==> src/rtl/ddr_mc_burst_arbiter_if.sv <==
// Bundle of client-side and ddr_controller-side signals for the N-client burst arbiter.
// err_timeout exists only when DDR_ARB_TIMEOUT_EN is defined.
interface ddr_mc_burst_arbiter_if #(
    parameter int NUM_CLIENTS    = 4,
    parameter int DDR_DATA_WIDTH = 128,
    parameter int DDR_ADDR_WIDTH = 28,
    parameter int CL_DATA_WIDTH  = 32,
    parameter int LEN_WIDTH      = 10
);
    localparam int CIW = (NUM_CLIENTS > 1) ? $clog2(NUM_CLIENTS) : 1;

    logic [NUM_CLIENTS-1:0]                cl_req;
    logic [NUM_CLIENTS-1:0]                cl_wr;
    logic [NUM_CLIENTS*DDR_ADDR_WIDTH-1:0] cl_addr;
    logic [NUM_CLIENTS*LEN_WIDTH-1:0]      cl_len;
    logic [NUM_CLIENTS*CL_DATA_WIDTH-1:0]  cl_wdata;
    logic [NUM_CLIENTS-1:0]                cl_ack;
    logic [NUM_CLIENTS-1:0]                cl_wdata_req;
    logic [CL_DATA_WIDTH-1:0]              cl_rdata;
    logic [NUM_CLIENTS-1:0]                cl_rvalid;
    logic [NUM_CLIENTS-1:0]                cl_done;
    logic                                  busy;
    logic [CIW-1:0]                        cur_client;

    logic                                  rd_burst_req;
    logic                                  wr_burst_req;
    logic [LEN_WIDTH-1:0]                  rd_burst_len;
    logic [LEN_WIDTH-1:0]                  wr_burst_len;
    logic [DDR_ADDR_WIDTH-1:0]             rd_burst_addr;
    logic [DDR_ADDR_WIDTH-1:0]             wr_burst_addr;
    logic [DDR_DATA_WIDTH-1:0]             wr_burst_data;
    logic [DDR_DATA_WIDTH-1:0]             rd_burst_data;
    logic                                  rd_burst_data_valid;
    logic                                  wr_burst_data_req;
    logic                                  rd_burst_finish;
    logic                                  wr_burst_finish;
`ifdef DDR_ARB_TIMEOUT_EN
    logic                                  err_timeout;
`endif

    // Arbiter view: serves the clients, drives the ddr_controller burst port.
    modport slave (
        input  cl_req, cl_wr, cl_addr, cl_len, cl_wdata,
        output cl_ack, cl_wdata_req, cl_rdata, cl_rvalid, cl_done, busy, cur_client,
        output rd_burst_req, wr_burst_req, rd_burst_len, wr_burst_len,
        output rd_burst_addr, wr_burst_addr, wr_burst_data,
        input  rd_burst_data, rd_burst_data_valid, wr_burst_data_req,
        input  rd_burst_finish, wr_burst_finish
`ifdef DDR_ARB_TIMEOUT_EN
        , output err_timeout
`endif
    );

    // Environment view: the clients plus the ddr_controller.
    modport master (
        output cl_req, cl_wr, cl_addr, cl_len, cl_wdata,
        input  cl_ack, cl_wdata_req, cl_rdata, cl_rvalid, cl_done, busy, cur_client,
        input  rd_burst_req, wr_burst_req, rd_burst_len, wr_burst_len,
        input  rd_burst_addr, wr_burst_addr, wr_burst_data,
        output rd_burst_data, rd_burst_data_valid, wr_burst_data_req,
        output rd_burst_finish, wr_burst_finish
`ifdef DDR_ARB_TIMEOUT_EN
        , input err_timeout
`endif
    );
endinterface

==> src/rtl/ddr_mc_burst_arbiter.sv <==
// Round-robin arbiter of NUM_CLIENTS burst requesters onto one ddr_controller port.
// Optional burst watchdog with sticky err_timeout: define DDR_ARB_TIMEOUT_EN.
module ddr_mc_burst_arbiter #(
    parameter int NUM_CLIENTS    = 4,
    parameter int DDR_DATA_WIDTH = 128,
    parameter int DDR_ADDR_WIDTH = 28,
    parameter int CL_DATA_WIDTH  = 32,
    parameter int LEN_WIDTH      = 10,
    parameter int MAX_BURST      = 128,
    parameter int TIMEOUT_CYCLES = 4096
) (
    input  logic                     mem_clk,
    input  logic                     rst_n,
    ddr_mc_burst_arbiter_if.slave    bus
);
    localparam int CIW = (NUM_CLIENTS > 1) ? $clog2(NUM_CLIENTS) : 1;

    typedef enum logic [1:0] {ST_IDLE, ST_GRANT, ST_BURST, ST_FINISH} state_t;

    function automatic logic [LEN_WIDTH-1:0] clamp_len(input logic [LEN_WIDTH-1:0] len);
        if (len > LEN_WIDTH'(MAX_BURST)) return LEN_WIDTH'(MAX_BURST);
        return len;
    endfunction

    function automatic logic [DDR_DATA_WIDTH-1:0] widen_wdata(input logic [CL_DATA_WIDTH-1:0] d);
        return DDR_DATA_WIDTH'(d);
    endfunction

    function automatic logic [NUM_CLIENTS-1:0] onehot(input logic [CIW-1:0] idx);
        logic [NUM_CLIENTS-1:0] v;
        v      = '0;
        v[idx] = 1'b1;
        return v;
    endfunction

    // First requester strictly after ptr, wrapping; ptr itself is checked last.
    function automatic logic [CIW-1:0] rr_pick(input logic [NUM_CLIENTS-1:0] req,
                                               input logic [CIW-1:0]         ptr);
        logic [CIW-1:0] pick;
        logic           found;
        int             idx;
        pick  = '0;
        found = 1'b0;
        for (int i = 1; i <= NUM_CLIENTS; i++) begin
            idx = int'(ptr) + i;
            if (idx >= NUM_CLIENTS) idx = idx - NUM_CLIENTS;
            if (!found && req[CIW'(idx)]) begin
                pick  = CIW'(idx);
                found = 1'b1;
            end
        end
        return pick;
    endfunction

    state_t                     r_state;
    state_t                     w_state_nxt;
    logic [CIW-1:0]             r_ptr;
    logic [CIW-1:0]             r_cur;
    logic                       r_wr;
    logic [DDR_ADDR_WIDTH-1:0]  r_addr;
    logic [LEN_WIDTH-1:0]       r_len;
    logic [LEN_WIDTH-1:0]       r_beats;
    logic [NUM_CLIENTS-1:0]     r_ack;
    logic [NUM_CLIENTS-1:0]     r_done;
    logic [NUM_CLIENTS-1:0]     r_rvalid;
    logic [CL_DATA_WIDTH-1:0]   r_rdata;
    logic                       r_rd_req;
    logic                       r_wr_req;
    logic [LEN_WIDTH-1:0]       r_rd_len;
    logic [LEN_WIDTH-1:0]       r_wr_len;
    logic [DDR_ADDR_WIDTH-1:0]  r_rd_addr;
    logic [DDR_ADDR_WIDTH-1:0]  r_wr_addr;
    logic [DDR_DATA_WIDTH-1:0]  r_wdata;

    logic                       w_grant;
    logic                       w_ddr_start;
    logic                       w_burst_end;
    logic                       w_tmo_hit;
    logic                       w_finish_in;
    logic [CIW-1:0]             w_winner;
    logic                       w_unused_rd;

    logic [DDR_ADDR_WIDTH-1:0]  w_addr_arr  [NUM_CLIENTS];
    logic [LEN_WIDTH-1:0]       w_len_arr   [NUM_CLIENTS];
    logic [CL_DATA_WIDTH-1:0]   w_wdata_arr [NUM_CLIENTS];

    for (genvar g = 0; g < NUM_CLIENTS; g++) begin : g_unpack
        assign w_addr_arr[g]  = bus.cl_addr[g*DDR_ADDR_WIDTH +: DDR_ADDR_WIDTH];
        assign w_len_arr[g]   = bus.cl_len[g*LEN_WIDTH +: LEN_WIDTH];
        assign w_wdata_arr[g] = bus.cl_wdata[g*CL_DATA_WIDTH +: CL_DATA_WIDTH];
    end

    // Only the low CL_DATA_WIDTH bits of a read beat reach the clients.
    assign w_unused_rd = &{1'b0, bus.rd_burst_data};

    assign w_winner    = rr_pick(bus.cl_req, r_ptr);
    assign w_finish_in = r_wr ? bus.wr_burst_finish : bus.rd_burst_finish;

`ifdef DDR_ARB_TIMEOUT_EN
    localparam int TW = $clog2(TIMEOUT_CYCLES + 1);
    logic [TW-1:0] r_tmo;
    logic          r_err;

    assign w_tmo_hit = (r_state == ST_BURST) && !w_finish_in &&
                       (r_tmo == TW'(TIMEOUT_CYCLES - 1));

    always_ff @(posedge mem_clk) begin
        if (!rst_n) begin
            r_tmo <= '0;
            r_err <= 1'b0;
        end else begin
            if (r_state == ST_GRANT)      r_tmo <= '0;
            else if (r_state == ST_BURST) r_tmo <= r_tmo + 1'b1;
            if (w_tmo_hit)                r_err <= 1'b1;
        end
    end

    assign bus.err_timeout = r_err;
`else
    assign w_tmo_hit = 1'b0;
`endif

    always_ff @(posedge mem_clk) begin
        if (!rst_n) r_state <= ST_IDLE;
        else        r_state <= w_state_nxt;
    end

    always_comb begin
        w_state_nxt = r_state;
        w_grant     = 1'b0;
        w_ddr_start = 1'b0;
        w_burst_end = 1'b0;
        case (r_state)
            ST_IDLE: begin
                if (|bus.cl_req) begin
                    w_grant     = 1'b1;
                    w_state_nxt = ST_GRANT;
                end
            end
            ST_GRANT: begin
                if (r_len == '0) begin
                    w_state_nxt = ST_FINISH;
                end else begin
                    w_ddr_start = 1'b1;
                    w_state_nxt = ST_BURST;
                end
            end
            ST_BURST: begin
                if (w_finish_in || w_tmo_hit) begin
                    w_burst_end = 1'b1;
                    w_state_nxt = ST_FINISH;
                end
            end
            ST_FINISH: w_state_nxt = ST_IDLE;
            default:   w_state_nxt = ST_IDLE;
        endcase
    end

    // Request latch, DDR command and beat routing
    always_ff @(posedge mem_clk) begin
        if (!rst_n) begin
            r_ptr     <= CIW'(NUM_CLIENTS - 1);
            r_cur     <= '0;
            r_wr      <= 1'b0;
            r_addr    <= '0;
            r_len     <= '0;
            r_beats   <= '0;
            r_ack     <= '0;
            r_done    <= '0;
            r_rvalid  <= '0;
            r_rdata   <= '0;
            r_rd_req  <= 1'b0;
            r_wr_req  <= 1'b0;
            r_rd_len  <= '0;
            r_wr_len  <= '0;
            r_rd_addr <= '0;
            r_wr_addr <= '0;
            r_wdata   <= '0;
        end else begin
            r_ack    <= '0;
            r_done   <= '0;
            r_rvalid <= '0;

            if (w_grant) begin
                r_cur  <= w_winner;
                r_ptr  <= w_winner;
                r_wr   <= bus.cl_wr[w_winner];
                r_addr <= w_addr_arr[w_winner];
                r_len  <= clamp_len(w_len_arr[w_winner]);
                r_ack  <= onehot(w_winner);
            end

            if (r_state == ST_GRANT) r_beats <= '0;

            if (w_ddr_start) begin
                if (r_wr) begin
                    r_wr_req  <= 1'b1;
                    r_wr_len  <= r_len;
                    r_wr_addr <= r_addr;
                end else begin
                    r_rd_req  <= 1'b1;
                    r_rd_len  <= r_len;
                    r_rd_addr <= r_addr;
                end
            end

            if (w_burst_end) begin
                r_rd_req <= 1'b0;
                r_wr_req <= 1'b0;
            end

            if (r_state == ST_BURST) begin
                if (r_wr && bus.wr_burst_data_req) begin
                    r_wdata <= widen_wdata(w_wdata_arr[r_cur]);
                    r_beats <= r_beats + 1'b1;
                end
                // Beats past the latched length are swallowed.
                if (!r_wr && bus.rd_burst_data_valid && (r_beats < r_len)) begin
                    r_rdata  <= bus.rd_burst_data[CL_DATA_WIDTH-1:0];
                    r_rvalid <= onehot(r_cur);
                    r_beats  <= r_beats + 1'b1;
                end
            end

            if ((w_state_nxt == ST_FINISH) && (r_state != ST_FINISH)) r_done <= onehot(r_cur);
        end
    end

    assign bus.cl_ack        = r_ack;
    assign bus.cl_done       = r_done;
    assign bus.cl_rvalid     = r_rvalid;
    assign bus.cl_rdata      = r_rdata;
    assign bus.cl_wdata_req  = ((r_state == ST_BURST) && r_wr && bus.wr_burst_data_req)
                               ? onehot(r_cur) : '0;
    assign bus.busy          = (r_state != ST_IDLE);
    assign bus.cur_client    = r_cur;
    assign bus.rd_burst_req  = r_rd_req;
    assign bus.wr_burst_req  = r_wr_req;
    assign bus.rd_burst_len  = r_rd_len;
    assign bus.wr_burst_len  = r_wr_len;
    assign bus.rd_burst_addr = r_rd_addr;
    assign bus.wr_burst_addr = r_wr_addr;
    assign bus.wr_burst_data = r_wdata;
endmodule
==> src/flat_wrapper.sv <==
// flat-port wrapper written by rule: the top's interface ports become plain ports
module ddr_mc_burst_arbiter_flat 
#(
    parameter int NUM_CLIENTS    = 4,
    parameter int DDR_DATA_WIDTH = 128,
    parameter int DDR_ADDR_WIDTH = 28,
    parameter int CL_DATA_WIDTH  = 32,
    parameter int LEN_WIDTH      = 10,
    parameter int MAX_BURST      = 128,
    parameter int TIMEOUT_CYCLES = 4096
)
  (mem_clk, rst_n, bus_cl_req, bus_cl_wr, bus_cl_addr, bus_cl_len, bus_cl_wdata, bus_cl_ack, bus_cl_wdata_req, bus_cl_rdata, bus_cl_rvalid, bus_cl_done, bus_busy, bus_cur_client, bus_rd_burst_req, bus_wr_burst_req, bus_rd_burst_len, bus_wr_burst_len, bus_rd_burst_addr, bus_wr_burst_addr, bus_wr_burst_data, bus_rd_burst_data, bus_rd_burst_data_valid, bus_wr_burst_data_req, bus_rd_burst_finish, bus_wr_burst_finish);
  ddr_mc_burst_arbiter_if #(.NUM_CLIENTS(NUM_CLIENTS), .DDR_DATA_WIDTH(DDR_DATA_WIDTH), .DDR_ADDR_WIDTH(DDR_ADDR_WIDTH), .CL_DATA_WIDTH(CL_DATA_WIDTH), .LEN_WIDTH(LEN_WIDTH)) bus_i ();
  input  logic mem_clk;
  input  logic rst_n;
  input wire logic [$bits(bus_i.cl_req)-1:0] bus_cl_req;
  input wire logic [$bits(bus_i.cl_wr)-1:0] bus_cl_wr;
  input wire logic [$bits(bus_i.cl_addr)-1:0] bus_cl_addr;
  input wire logic [$bits(bus_i.cl_len)-1:0] bus_cl_len;
  input wire logic [$bits(bus_i.cl_wdata)-1:0] bus_cl_wdata;
  output wire logic [$bits(bus_i.cl_ack)-1:0] bus_cl_ack;
  output wire logic [$bits(bus_i.cl_wdata_req)-1:0] bus_cl_wdata_req;
  output wire logic [$bits(bus_i.cl_rdata)-1:0] bus_cl_rdata;
  output wire logic [$bits(bus_i.cl_rvalid)-1:0] bus_cl_rvalid;
  output wire logic [$bits(bus_i.cl_done)-1:0] bus_cl_done;
  output wire logic [$bits(bus_i.busy)-1:0] bus_busy;
  output wire logic [$bits(bus_i.cur_client)-1:0] bus_cur_client;
  output wire logic [$bits(bus_i.rd_burst_req)-1:0] bus_rd_burst_req;
  output wire logic [$bits(bus_i.wr_burst_req)-1:0] bus_wr_burst_req;
  output wire logic [$bits(bus_i.rd_burst_len)-1:0] bus_rd_burst_len;
  output wire logic [$bits(bus_i.wr_burst_len)-1:0] bus_wr_burst_len;
  output wire logic [$bits(bus_i.rd_burst_addr)-1:0] bus_rd_burst_addr;
  output wire logic [$bits(bus_i.wr_burst_addr)-1:0] bus_wr_burst_addr;
  output wire logic [$bits(bus_i.wr_burst_data)-1:0] bus_wr_burst_data;
  input wire logic [$bits(bus_i.rd_burst_data)-1:0] bus_rd_burst_data;
  input wire logic [$bits(bus_i.rd_burst_data_valid)-1:0] bus_rd_burst_data_valid;
  input wire logic [$bits(bus_i.wr_burst_data_req)-1:0] bus_wr_burst_data_req;
  input wire logic [$bits(bus_i.rd_burst_finish)-1:0] bus_rd_burst_finish;
  input wire logic [$bits(bus_i.wr_burst_finish)-1:0] bus_wr_burst_finish;
  assign bus_i.cl_req = bus_cl_req;
  assign bus_i.cl_wr = bus_cl_wr;
  assign bus_i.cl_addr = bus_cl_addr;
  assign bus_i.cl_len = bus_cl_len;
  assign bus_i.cl_wdata = bus_cl_wdata;
  assign bus_cl_ack = bus_i.cl_ack;
  assign bus_cl_wdata_req = bus_i.cl_wdata_req;
  assign bus_cl_rdata = bus_i.cl_rdata;
  assign bus_cl_rvalid = bus_i.cl_rvalid;
  assign bus_cl_done = bus_i.cl_done;
  assign bus_busy = bus_i.busy;
  assign bus_cur_client = bus_i.cur_client;
  assign bus_rd_burst_req = bus_i.rd_burst_req;
  assign bus_wr_burst_req = bus_i.wr_burst_req;
  assign bus_rd_burst_len = bus_i.rd_burst_len;
  assign bus_wr_burst_len = bus_i.wr_burst_len;
  assign bus_rd_burst_addr = bus_i.rd_burst_addr;
  assign bus_wr_burst_addr = bus_i.wr_burst_addr;
  assign bus_wr_burst_data = bus_i.wr_burst_data;
  assign bus_i.rd_burst_data = bus_rd_burst_data;
  assign bus_i.rd_burst_data_valid = bus_rd_burst_data_valid;
  assign bus_i.wr_burst_data_req = bus_wr_burst_data_req;
  assign bus_i.rd_burst_finish = bus_rd_burst_finish;
  assign bus_i.wr_burst_finish = bus_wr_burst_finish;
  ddr_mc_burst_arbiter #(.NUM_CLIENTS(NUM_CLIENTS), .DDR_DATA_WIDTH(DDR_DATA_WIDTH), .DDR_ADDR_WIDTH(DDR_ADDR_WIDTH), .CL_DATA_WIDTH(CL_DATA_WIDTH), .LEN_WIDTH(LEN_WIDTH), .MAX_BURST(MAX_BURST), .TIMEOUT_CYCLES(TIMEOUT_CYCLES)) u_core (.mem_clk(mem_clk), .rst_n(rst_n), .bus(bus_i));
endmodule
==> config.mk <==
export PLATFORM = ihp-sg13g2
export DESIGN_NAME = ddr_mc_burst_arbiter_flat
export DESIGN_NICKNAME = d
export VERILOG_FILES = /design/src/rtl/ddr_mc_burst_arbiter_if.sv /design/src/rtl/ddr_mc_burst_arbiter.sv /design/src/flat_wrapper.sv
export SDC_FILE = /design/constraint.sdc
export NUM_CORES = 1
export LEC_CHECK = 0
export BUFFER_PORTS_ARGS = -buffer_cell sg13g2_buf_1
export CAP_MARGIN = 30
export CORE_MARGIN = 22
export CORE_UTILIZATION = 43
export DETAILED_ROUTE_END_ITERATION = 16
export GPL_TIMING_DRIVEN = 0
export PLACE_DENSITY = 0.79
export SLEW_MARGIN = 20
export SYNTH_ARGS = -nofsm -noshare
export SYNTH_HDL_FRONTEND = slang
export SYNTH_SLANG_ARGS = --single-unit
==> constraint.sdc <==
create_clock -name mem_clk -period 1.4 [get_ports mem_clk]
set_input_delay 0.14 -clock mem_clk [delete_from_list [all_inputs] [get_ports mem_clk]]
set_output_delay 0.14 -clock mem_clk [all_outputs]
set_load 0.02 [all_outputs]
==> results of run 1 <==
what timing repair did:
action | CTS | global route
setup endpoints to repair | 189 | 157
resized for setup | 143 | 76
pin swaps | 14 | 19
gates cloned | 0 | 0
setup buffers | 30 | 35
cell type report:
cell class                      instances  area, sq um
Buffer                                177         1700
Clock buffer                           34         1430
Fill cell                            2284        17200
Inverter                               10         56.2
Multi-Input combinational cell        725         9210
Sequential cell                       203         9960
Tie cell                              303         2200
Timing Repair Buffer                  613         5280
through the flow:
step	TNS [ps]	setup slack [ps]	hold slack (ps)
after global placement	-15200	-266	277
after global routing	-4010	-149	77.1
after detailed placement	-62750	-768	290
final	-1320	-76.7	94.6
after CTS	-55.1	-44.7	77.7
after floorplan	0	6.57	281
layer usage:
metal	share of wire [%]	wire length [um]	vias up	GRT usage, %
Metal5	0.12	82	-	0.0550
Metal4	3.1	2100	4	0.378
Metal3	46	31200	283	20.2
Metal2	51	34400	5088	29.8
Metal1	-	-	5566	-
worst max-delay path: stages, from the launching register on:
cell      delay, ps
dfrbpq_1        180
buf_8            90
nand2b_1        110
nor4_2          190
buf_2           150
buf_8            80
nand3_1          70
a21o_2          210
buf_2           110
a21o_1          110
a21oi_2          60
Yosys cell counts (all sizes together):
cell	number	area, sq um
a21o	13	165
a21oi	122	1120
a22oi	1	10.8
and2	110	998
and3	4	50.8
buf	192	1500
dfrbpq	203	9940
inv	10	54.4
mux2	72	1310
mux4	69	2630
nand2	119	867
nand2b	53	481
nand3	12	109
nand4	4	43.5
nor2	56	406
nor2b	41	376
nor3	16	145
nor4	8	98.0
o21ai	18	163
or2	7	63.5
tiehi	1	7.26
tielo	1	7.26
worst paths after layout:
path	slack [ps]	from	endpoint	cells past startpoint
worst max-delay path	-80	u_core.r_wr$_SDFFE_PN0P_	u_core.r_beats[0]$_SDFF_PN0_	10
worst min-delay path	90	bus_rd_burst_data[8]	u_core.bus.cl_rdata[8]$_SDFFE_PN0P_	3
worst max register to register	-80	u_core.r_wr$_SDFFE_PN0P_	u_core.r_beats[0]$_SDFF_PN0_	10
worst min register to register	290	u_core.bus.wr_burst_req$_SDFFE_PP0P_	u_core.bus.wr_burst_req$_SDFFE_PP0P_	2
kinds of logic (layout without fill, tap and decap cells):
family	Yosys count	count (layout)
AND/OR/NAND/NOR	430	430
AO/OA/AOI/OAI	154	154
buffers and inverters	202	834
multiplexers	141	141
flip-flops	203	203
other	2	303
cell usage in the layout (no fill, tap or decap), types with 5 or more instances in the layout:
cell type / instances
a21o_1: 12
a21oi_1: 103
a21oi_2: 19
and2_1: 110
buf_1: 697
buf_16: 42
buf_2: 31
buf_4: 12
buf_8: 42
dfrbpq_1: 192
dfrbpq_2: 11
inv_1: 9
mux2_1: 72
mux4_1: 69
nand2_1: 115
nand2b_1: 53
nand3_1: 12
nor2_1: 50
nor2_2: 6
nor2b_1: 38
nor3_1: 13
nor4_1: 5
o21ai_1: 18
or2_1: 6
tiehi: 203
tielo: 100
state kept, by name, indices dropped and copies added (netlist names):
name	cells
u_core.bus.wr_burst_len	8
u_core.r_addr	28
u_core.bus.cl_rvalid	4
u_core.r_beats	10
u_core.bus.rd_burst_req	1
u_core.bus.wr_burst_data	32
u_core.bus.cl_rdata	32
u_core.bus.cl_done	4
u_core.bus.rd_burst_len	8
u_core.bus.wr_burst_req	1
u_core.r_ptr	2
u_core.r_wr	1
u_core.bus.cur_client	2
u_core.bus.rd_burst_addr	28
u_core.r_state	2
u_core.r_len	8
u_core.bus.wr_burst_addr	28
u_core.bus.cl_ack	4
power breakdown:
part           switching, uW  internal [uW]
sequential               287           8680
combinational           2940           3390
clock                   1760           3250
total                   4990          15300
==> summary.md, run 1 <==
| Metric | Value |
|---|---|
| Status | `finished, violations left` |
| Violated checks | `negative setup slack` |
| Largest family of logic cells by synthesized area | `multiplexers` |
| Placed Area | `approximately 27000 sq um` |
| Worst-Margin Slew | `260 ps` |
| Nets | `between 2000 and 2500` |
| Hpwl dp | `roughly 56 mm` |
| Rows | `between 50 and 60` |
| Complex-gate fraction of the synthesized area | `~7%` |
| Overall die area | `slightly below 70000 sq um` |
| Core area | `47100 sq um` |
| Peak supply drop | `about 0.011 V` |
| Routed WL | `slightly below 70 mm` |
| Initial core utilization | `between 40 and 50%` |
| Cts bufs inserted | `31` |
| Diodes inserted | `0` |
| Worst-Skew Late Latency | `300 ps` |
| Initial antenna violation count | `0` |
| RSZ-0062 raised after global routing | `true` |
| Area share of and/or/nand/nor cells after synthesis | `roughly 18%` |
| Proportion of layout cells with a drive suffix above 1 | `around 8.7%` |
| Max_cap viols | `0` |
| Final Max Tran Viols | `0` |
| # H-tree levels | `2` |
| Cell Area, Synth | `slightly above 20000 sq um` |
| Post-route setup slack | `-76.7 ps` |
| Worst endpoint data arrival time | `1650 ps` |
| CTS tree | `done` |
| Final period util | `105%` |
| Pwr/cell area | `slightly below 700 nW/um^2` |
| Total gr overflow | `0` |
| Slew HR | `between 80% and 90%` |
| Drt pass-1 iters | `4` |
| Vias in the first global route | `about 11000` |
| Die W | `263 um` |
| FF+latch count, synth | `roughly 200` |
| Final Hold Vio Count | `0` |
| Power, Total | `20300 uW` |
| Crit Path Class | `reg2reg` |
| Post-synthesis mux area share | `19.2%` |
| Hold Buf Count CTS | `0` |
| Final Setup Violations | `29` |
| Critical Path Source Type | `register` |
| Placed cells | `1984` |
| Leak Pwr | `1.29 uW` |
| Global Route Usage Sum | `about 12%` |
| Worst EP required | `1580 ps` |
| Worst hold path type | `in2reg` |
| DRC viols | `0` |
| Clk Tree Root Cell | `buf_8` |
| CP Max Fanout | `6` |
| Max-fanout violation count | `0` |
| Placer Congestion | `about 0.65` |
| Xor and xnor area share after synthesis | `0%` |
| Post-layout util | `a little under two thirds` |
| Via/cell ratio | `5.30` |
| DR WL/cell | `32.8 um` |
| Final Skew | `about 8.6 ps` |
| First-pass GRT wire length | `between 90 and 100 mm` |
| Die span in y | `263 um` |
| Final Cell Area | `between 20000 and 30000 sq um` |
| Area Overhead vs Synth | `45.2%` |
| Post-synthesis cell type count | `29` |
| Vias | `about 11000` |
| Sequential-to-total area share from yosys stat | `about half` |
| I/O Buffers | `between 400 and 500` |
| Min Tclk post-route | `between 1000 and 1500 ps` |
| CP endpoint kind | `register` |
| Syn_area_per_cell | `between 15 and 20 sq um` |
| Post-DRT Antenna Nets | `0` |
| I/O pins | `roughly 680` |
| Largest net degree at the start of global routing | `9` |
| TritonCTS Sinks | `~200` |
| Synth Instances | `~1100` |
| Fmax | `0.677 GHz` |
| Yosys warns | `1` |
| DR iter-0 viols | `about 610` |
| Tapcell count | `0` |
| Final non-filler cell total | `approximately 2100` |
| Longest Clk Path Bufs | `3` |
| Clock edge transition at the registers on the reported setup and hold paths | `approximately 30 ps` |
Power figures use the tool's default switching activity.
==> run 2, diff against run 1 <==
Settings changed: CORE_MARGIN 22 to 25, CTS_BUF_LIST set to sg13g2_buf_4 sg13g2_buf_8 sg13g2_buf_16, SKIP_LAST_GASP set to 1.
==> run 2 against run 1 <==
The flow still finishes with violations (negative setup slack). Maximum frequency rose by 1.5%. Clock-buffer cell count is the same. Flip-flop and latch count unchanged. Hold slack lost 7.8 ps. Register-to-register slack improved by 20 ps. Critical path type unchanged. Critical endpoint is now u_core.bus.cl_rdata[15]$_SDFFE_PN0P_. Largest power group unchanged.
==> summary.md, run 2 (same netlist as run 1, synthesis figures left out) <==
| Metric | Value |
|---|---|
| Status | `finished, violations left` |
| Violated checks | `negative setup slack` |
| Worst-Skew Late Latency | `310 ps (about the same)` |
| Die span in y | `269 um (+2.3%)` |
| Global Route Usage Sum | `12.0% (-0.34 points)` |
| Final Setup Violations | `33 (+14%)` |
| Critical Path Source Type | `register` |
| DRC viols | `0 (unchanged)` |
| Max_cap viols | `0 (unchanged)` |
| Fmax | `0.688 GHz (+1.5%)` |
| Top sig layer | `Metal5` |
| Final non-filler cell total | `2054 (-0.53%)` |
| Final Cell Area | `29600 sq um (-0.74%)` |
| Vias | `10938 (-0.027%)` |
| Tapcell count | `0 (unchanged)` |
| Placer Congestion | `0.651 (about the same)` |
| Area Overhead vs Synth | `44.2%` |
| Final Max Tran Viols | `0 (unchanged)` |
| Final Hold Vio Count | `0 (unchanged)` |
| I/O pins | `679 (unchanged)` |
| DR WL Metal4 | `2.01 mm (-4.5%)` |
| Rows | `57 (unchanged)` |
| Post-route setup slack | `-54.2 ps (+22.5 ps)` |
| Pre-CTS setup slack | `-912 ps (-144 ps)` |
| Proportion of layout cells with a drive suffix above 1 | `7.94% (-0.73 points)` |
| Min Tclk post-route | `1450 ps (-22.5 ps)` |
| CTS tree | `done` |
| Diodes inserted | `0 (unchanged)` |
| Placed Area | `26700 sq um (unchanged)` |
| Filler cells | `2307 (+1.0%)` |
| Leak Pwr | `1.29 uW (about the same)` |
| Cts bufs inserted | `31 (unchanged)` |
| Overall die area | `72100 sq um (+4.6%)` |
| Most frequent cells in the layout | `buf_1 (690), tiehi (203), dfrbpq_1 (191)` |
| Nets | `2475 (-0.44%)` |
| Placed cells | `1984 (unchanged)` |
| Metal3 routed WL | `32.0 mm (+2.4%)` |
| Drt pass-1 iters | `5 (+1)` |
| Pwr/cell area | `679 nW/um^2 (-0.25%)` |
| DR WL/cell | `33.5 um (+2.1%)` |
| Final period util | `104% (-1.6 points)` |
| Post-DRT Antenna Nets | `0 (unchanged)` |
| Largest net degree at the start of global routing | `9 (unchanged)` |
| Wire length on Metal2 | `34.7 mm (+0.91%)` |
| Vias in the first global route | `11284 (-0.67%)` |
| CP endpoint kind | `register` |
| First-pass GRT wire length | `96.4 mm (+1.6%)` |
| # H-tree levels | `2 (unchanged)` |
| Crit Path Class | `reg2reg` |
| Initial antenna violation count | `0 (unchanged)` |
| Worst EP required | `1580 ps (about the same)` |
| Die W | `269 um (+2.3%)` |
| Worst endpoint data arrival time | `1640 ps (about the same)` |
| Hpwl dp | `57.8 mm (+2.6%)` |
| Peak supply drop | `0.0129 V (+23%)` |
| Slew HR | `88.5% (-1.1 points)` |
| Clk Tree Root Cell | `buf_8` |
| DR iter-0 viols | `697 (+15%)` |
| Worst hold path type | `in2reg` |
| Hold Buf Count CTS | `0 (unchanged)` |
| Commonest non-fill, non-tap cell in the layout | `buf_1` |
| RSZ-0062 raised after global routing | `true` |
| Routed WL | `68.9 mm (+1.6%)` |
| Total gr overflow | `0 (unchanged)` |
| Via/cell ratio | `5.33 (+0.51%)` |
| Clock edge transition at the registers on the reported setup and hold paths | `30 ps (about the same)` |
| Max-fanout violation count | `0 (unchanged)` |
| TritonCTS Sinks | `203 (unchanged)` |
| Longest Clk Path Bufs | `3 (unchanged)` |
| Core area | `47000 sq um (-0.22%)` |
| Worst-Margin Slew | `288 ps (+28.4 ps)` |
| CP Max Fanout | `8 (+2)` |
| Initial core utilization | `43.8% (+0.096 points)` |
| Final Skew | `10.7 ps (+2.16 ps)` |
| I/O Buffers | `481 (unchanged)` |
[run 2: path summary, 6_finish.rpt]
check | start | endpoint | slack [ps] | cells past startpoint
worst max register to register | u_core.r_len[6]$_SDFFE_PN0P_ | u_core.bus.cl_rdata[15]$_SDFFE_PN0P_ | -50 | 8
worst min register to register | u_core.bus.wr_burst_req$_SDFFE_PP0P_ | u_core.bus.wr_burst_req$_SDFFE_PP0P_ | 290 | 2
worst max-delay path | u_core.r_len[6]$_SDFFE_PN0P_ | u_core.bus.cl_rdata[15]$_SDFFE_PN0P_ | -50 | 8
worst min-delay path | bus_rd_burst_data[5] | u_core.bus.cl_rdata[5]$_SDFFE_PN0P_ | 90 | 3
[run 2: critical path, stage by stage (launching register included)]
cell      delay [ps]
dfrbpq_2         230
nand2b_1         120
nand4_1          190
nand3_1          150
nand2_1          110
a21oi_2          180
buf_8            130
buf_16            70
mux2_1           160
[run 2: final cells by class]
class / instances / area [sq um] / share of cell area (%)
Buffer: 176 / 1620 / 5.47
Timing Repair Buffer: 603 / 5200 / 17.6
Multi-Input combinational cell: 725 / 9150 / 30.9
Clock buffer: 34 / 1430 / 4.84
Inverter: 10 / 54.4 / 0.184
Tie cell: 303 / 2200 / 7.42
Sequential cell: 203 / 9970 / 33.6
[run 2: stage by stage]
step / hold WS [ps] / utilization, % / setup TNS, ps / total power [uW]
after detailed placement: 284 / 56.9 / -60610 / 14100
after floorplan: 281 / - / 0 / 12500
after CTS: 63.4 / 61.6 / -297 / 19600
after global routing: 70.7 / 63.1 / -5740 / 20700
final: 86.8 / 63.1 / -1280 / 20100
after global placement: 276 / 55.8 / -15310 / 13800
[run 2: what timing repair did]
action / in CTS / in global routing
gates resized for setup: 139 / 60
setup buffers: 24 / 32
endpoints found under the setup margin: 187 / 153
pin swaps: 10 / 20
[run 2: metal layers]
| layer | up-vias | GRT usage (%) |
|---|---|---|
| Metal1 | 5543 | - |
| Metal2 | 5080 | 28.4 |
| Metal3 | 309 | 20.0 |
| Metal4 | 6 | 0.356 |
| Metal5 | - | 0.0713 |
[run 2: power by group]
part / switching [uW] / internal [uW] / total [uW]
clock: 1760 / 3250 / 5010
sequential: 285 / 8690 / 8970
combinational: 2890 / 3250 / 6130
==> run 3, diff against run 2 <==
Settings changed: CORE_ASPECT_RATIO set to 1.1.
==> run 3 against run 2 <==
The run still ends with negative setup slack unresolved. Sequential power hardly changed. Non-clock buffer count up 15. Flip-flop and latch count did not move. Largest cell class unchanged. Utilization up 0.16 points. Hold slack improved by 6.0 ps. Largest power group unchanged.
==> summary.md, run 3 (same netlist as run 1, synthesis figures left out) <==
| Metric | Value |
|---|---|
| Status | `finished, violations left` |
| Violated checks | `negative setup slack` |
| Critical Path Source Type | `register` |
| Post-DRT Antenna Nets | `0 (unchanged)` |
| Hold Buf Count CTS | `0 (unchanged)` |
| Final non-filler cell total | `2069 (+0.73%)` |
| Pre-CTS setup slack | `-882 ps (+30.2 ps)` |
| Final Skew | `4.96 ps (-5.75 ps)` |
| Worst EP required | `1580 ps (about the same)` |
| Worst endpoint data arrival time | `1640 ps (about the same)` |
| First-pass GRT wire length | `96.0 mm (-0.40%)` |
| CTS tree | `done` |
| Tapcell count | `0 (unchanged)` |
| RSZ-0062 raised after global routing | `true` |
| Final Max Tran Viols | `0 (unchanged)` |
| Largest net degree at the start of global routing | `9 (unchanged)` |
| Hold WS | `92.7 ps (+5.95 ps)` |
| Wire length on Metal2 | `35.3 mm (+1.6%)` |
| Initial core utilization | `43.6% (-0.17 points)` |
| Area Overhead vs Synth | `45.1%` |
| Critical path's most frequent cell | `buf_8` |
| Proportion of layout cells with a drive suffix above 1 | `8.65% (+0.72 points)` |
| Vias in the first global route | `11220 (-0.57%)` |
| Clk Tree Root Cell | `buf_8` |
| Slowest CP cell | `dfrbpq_1` |
| Max-fanout violation count | `0 (unchanged)` |
| Total gr overflow | `0 (unchanged)` |
| Rows | `60 (+5.3%)` |
| Cts bufs inserted | `31 (unchanged)` |
| Slew HR | `88.8% (+0.30 points)` |
| Diodes inserted | `0 (unchanged)` |
| Commonest non-fill, non-tap cell in the layout | `buf_1` |
| Most frequent cells in the layout | `buf_1 (697), tiehi (203), dfrbpq_1 (193)` |
| TritonCTS Sinks | `203 (unchanged)` |
| Max_cap viols | `0 (unchanged)` |
| Pwr/cell area | `678 nW/um^2 (-0.15%)` |
| Hpwl dp | `58.8 mm (+1.7%)` |
| DR iter-0 viols | `620 (-11%)` |
| Overall die area | `72200 sq um (about the same)` |
| Peak supply drop | `0.0110 V (-15%)` |
| DR WL/cell | `33.8 um (+0.65%)` |
| Worst-Skew Late Latency | `300 ps (about the same)` |
| Power, Total | `20200 uW (+0.50%)` |
| Clock edge transition at the registers on the reported setup and hold paths | `30 ps (about the same)` |
| Global Route Usage Sum | `12.1% (+0.11 points)` |
| DRC viols | `0 (unchanged)` |
| Post-layout util | `63.2% (+0.16 points)` |
| Nets | `2490 (+0.61%)` |
| Longest Clk Path Bufs | `3 (unchanged)` |
| # H-tree levels | `2 (unchanged)` |
| CP endpoint kind | `register` |
| Drt pass-1 iters | `6 (+1)` |
| Worst Path Buf+Inv | `5 (+3)` |
| I/O Buffers | `481 (unchanged)` |
| Internal power | `15300 uW (+0.52%)` |
| Metal3 routed WL | `32.3 mm (+1.1%)` |
| Crit Path Class | `reg2reg` |
| Leak Pwr | `1.28 uW (-0.41%)` |
| Routed WL | `69.8 mm (+1.4%)` |
| I/O pins | `679 (unchanged)` |
| Vias | `10940 (+0.018%)` |
| Switching share of total power | `24.5% (about the same)` |
| Final Hold Vio Count | `0 (unchanged)` |
| Min Tclk post-route | `1470 ps (+11.2 ps)` |
| Die W | `258 um (-3.8%)` |
| DR WL Metal4 | `2.13 mm (+5.8%)` |
| Final period util | `105% (+0.80 points)` |
| Sequential power share | `44.5% (about the same)` |
| Die span in y | `279 um (+4.0%)` |
| Via/cell ratio | `5.29 (-0.71%)` |
| Post-route setup slack | `-65.4 ps (-11.2 ps)` |
| Slowest stage delay, CP | `180 ps (-50 ps)` |
| Final Setup Violations | `43 (+30%)` |
| Clock network power share | `24.8% (about the same)` |
| P_sw | `4950 uW (+0.43%)` |
| Worst-Margin Slew | `281 ps (-7.62 ps)` |
| Combinational Power Share | `30.7% (+0.2 points)` |
| Critical-path cell list | `buf_8 > nand2b_2 > nor4_2 > buf_1 > nand2_2 > a21o_2 > a21oi_2 > buf_8 > buf_8 > buf_16 > mux2_1` |
| CP Max Fanout | `8 (unchanged)` |
| Core area | `47100 sq um (+0.39%)` |
| Placed cells | `1984 (unchanged)` |
| Placer Congestion | `0.661 (+1.6%)` |
| Worst hold path type | `in2reg` |
| Initial antenna violation count | `0 (unchanged)` |
| Worst path top cell family by delay | `buffers and inverters` |
| Fmax | `0.682 GHz (-0.77%)` |
-- run 3: cell types whose count changed in the layout (fill, tap and decap cells not counted), sizes merged --
cell / previous run / this run
buf: 813 / 828
-- run 3: through the flow --
stage	instance area [sq um]	setup TNS [ps]
after floorplan	22700	0
after global placement	26200	-18790
after detailed placement	26700	-65200
after CTS	29100	-659
after global routing	29800	-5250
final	29800	-1740
-- run 3: what timing repair did --
action	in CTS	in global routing
pin swaps	13	21
gates resized for setup	145	76
setup endpoints to repair	188	170
setup buffers	33	35
-- run 3: area by class of cell --
type                    instances  area (sq um)
fillers                      2381         17300
flip-flops and latches        203          9960
multi-input cells             725          9190
repair buffers                615          5290
tie cells                     303          2200
plain buffers                 179          1680
clock buffers                  34          1430
inverters                      10          56.2
-- run 3: metal layers --
| metal | vias to the layer above | track usage, % | share of wire (%) |
|---|---|---|---|
| Metal1 | 5570 | - | - |
| Metal2 | 5085 | 29.1 | 51 |
| Metal3 | 277 | 19.8 | 46 |
| Metal4 | 8 | 0.517 | 3.0 |
| Metal5 | - | 0 | 0.13 |
-- run 3: worst paths after layout --
path                                        startpoint                                         to  slack, ps  cells after the start
max reg2reg                   u_core.r_wr$_SDFFE_PN0P_       u_core.bus.cl_rdata[17]$_SDFFE_PN0P_        -70                     11
min reg2reg  u_core.bus.wr_burst_data[13]$_SDFFE_PN0P_  u_core.bus.wr_burst_data[13]$_SDFFE_PN0P_        290                      2
max                           u_core.r_wr$_SDFFE_PN0P_       u_core.bus.cl_rdata[17]$_SDFFE_PN0P_        -70                     11
min                               bus_rd_burst_data[2]        u_core.bus.cl_rdata[2]$_SDFFE_PN0P_         90                      3
-- run 3: worst register-to-register path: stages, from the launching register on --
cell      delay [ps]
dfrbpq_1         180
buf_8             80
nand2b_2         120
nor4_2           150
buf_1            110
nand2_2           60
a21o_2           150
a21oi_2           80
buf_8            100
buf_8             80
buf_16            70
mux2_1           160
-- run 3: power by group through the flow --
| stage | Combinational (uW) | Sequential [uW] | Clock [uW] |
|---|---|---|---|
| 2_1_floorplan | 3450 | 9020 | 0 |
| 4_1_cts | 5610 | 8980 | 5030 |
| 5_1_grt | 6580 | 9040 | 5230 |
| 6_report | 6200 | 8990 | 5020 |
| 3_3_place_gp | 4810 | 8970 | 0 |
| 3_5_place_dp | 5120 | 8990 | 0 |
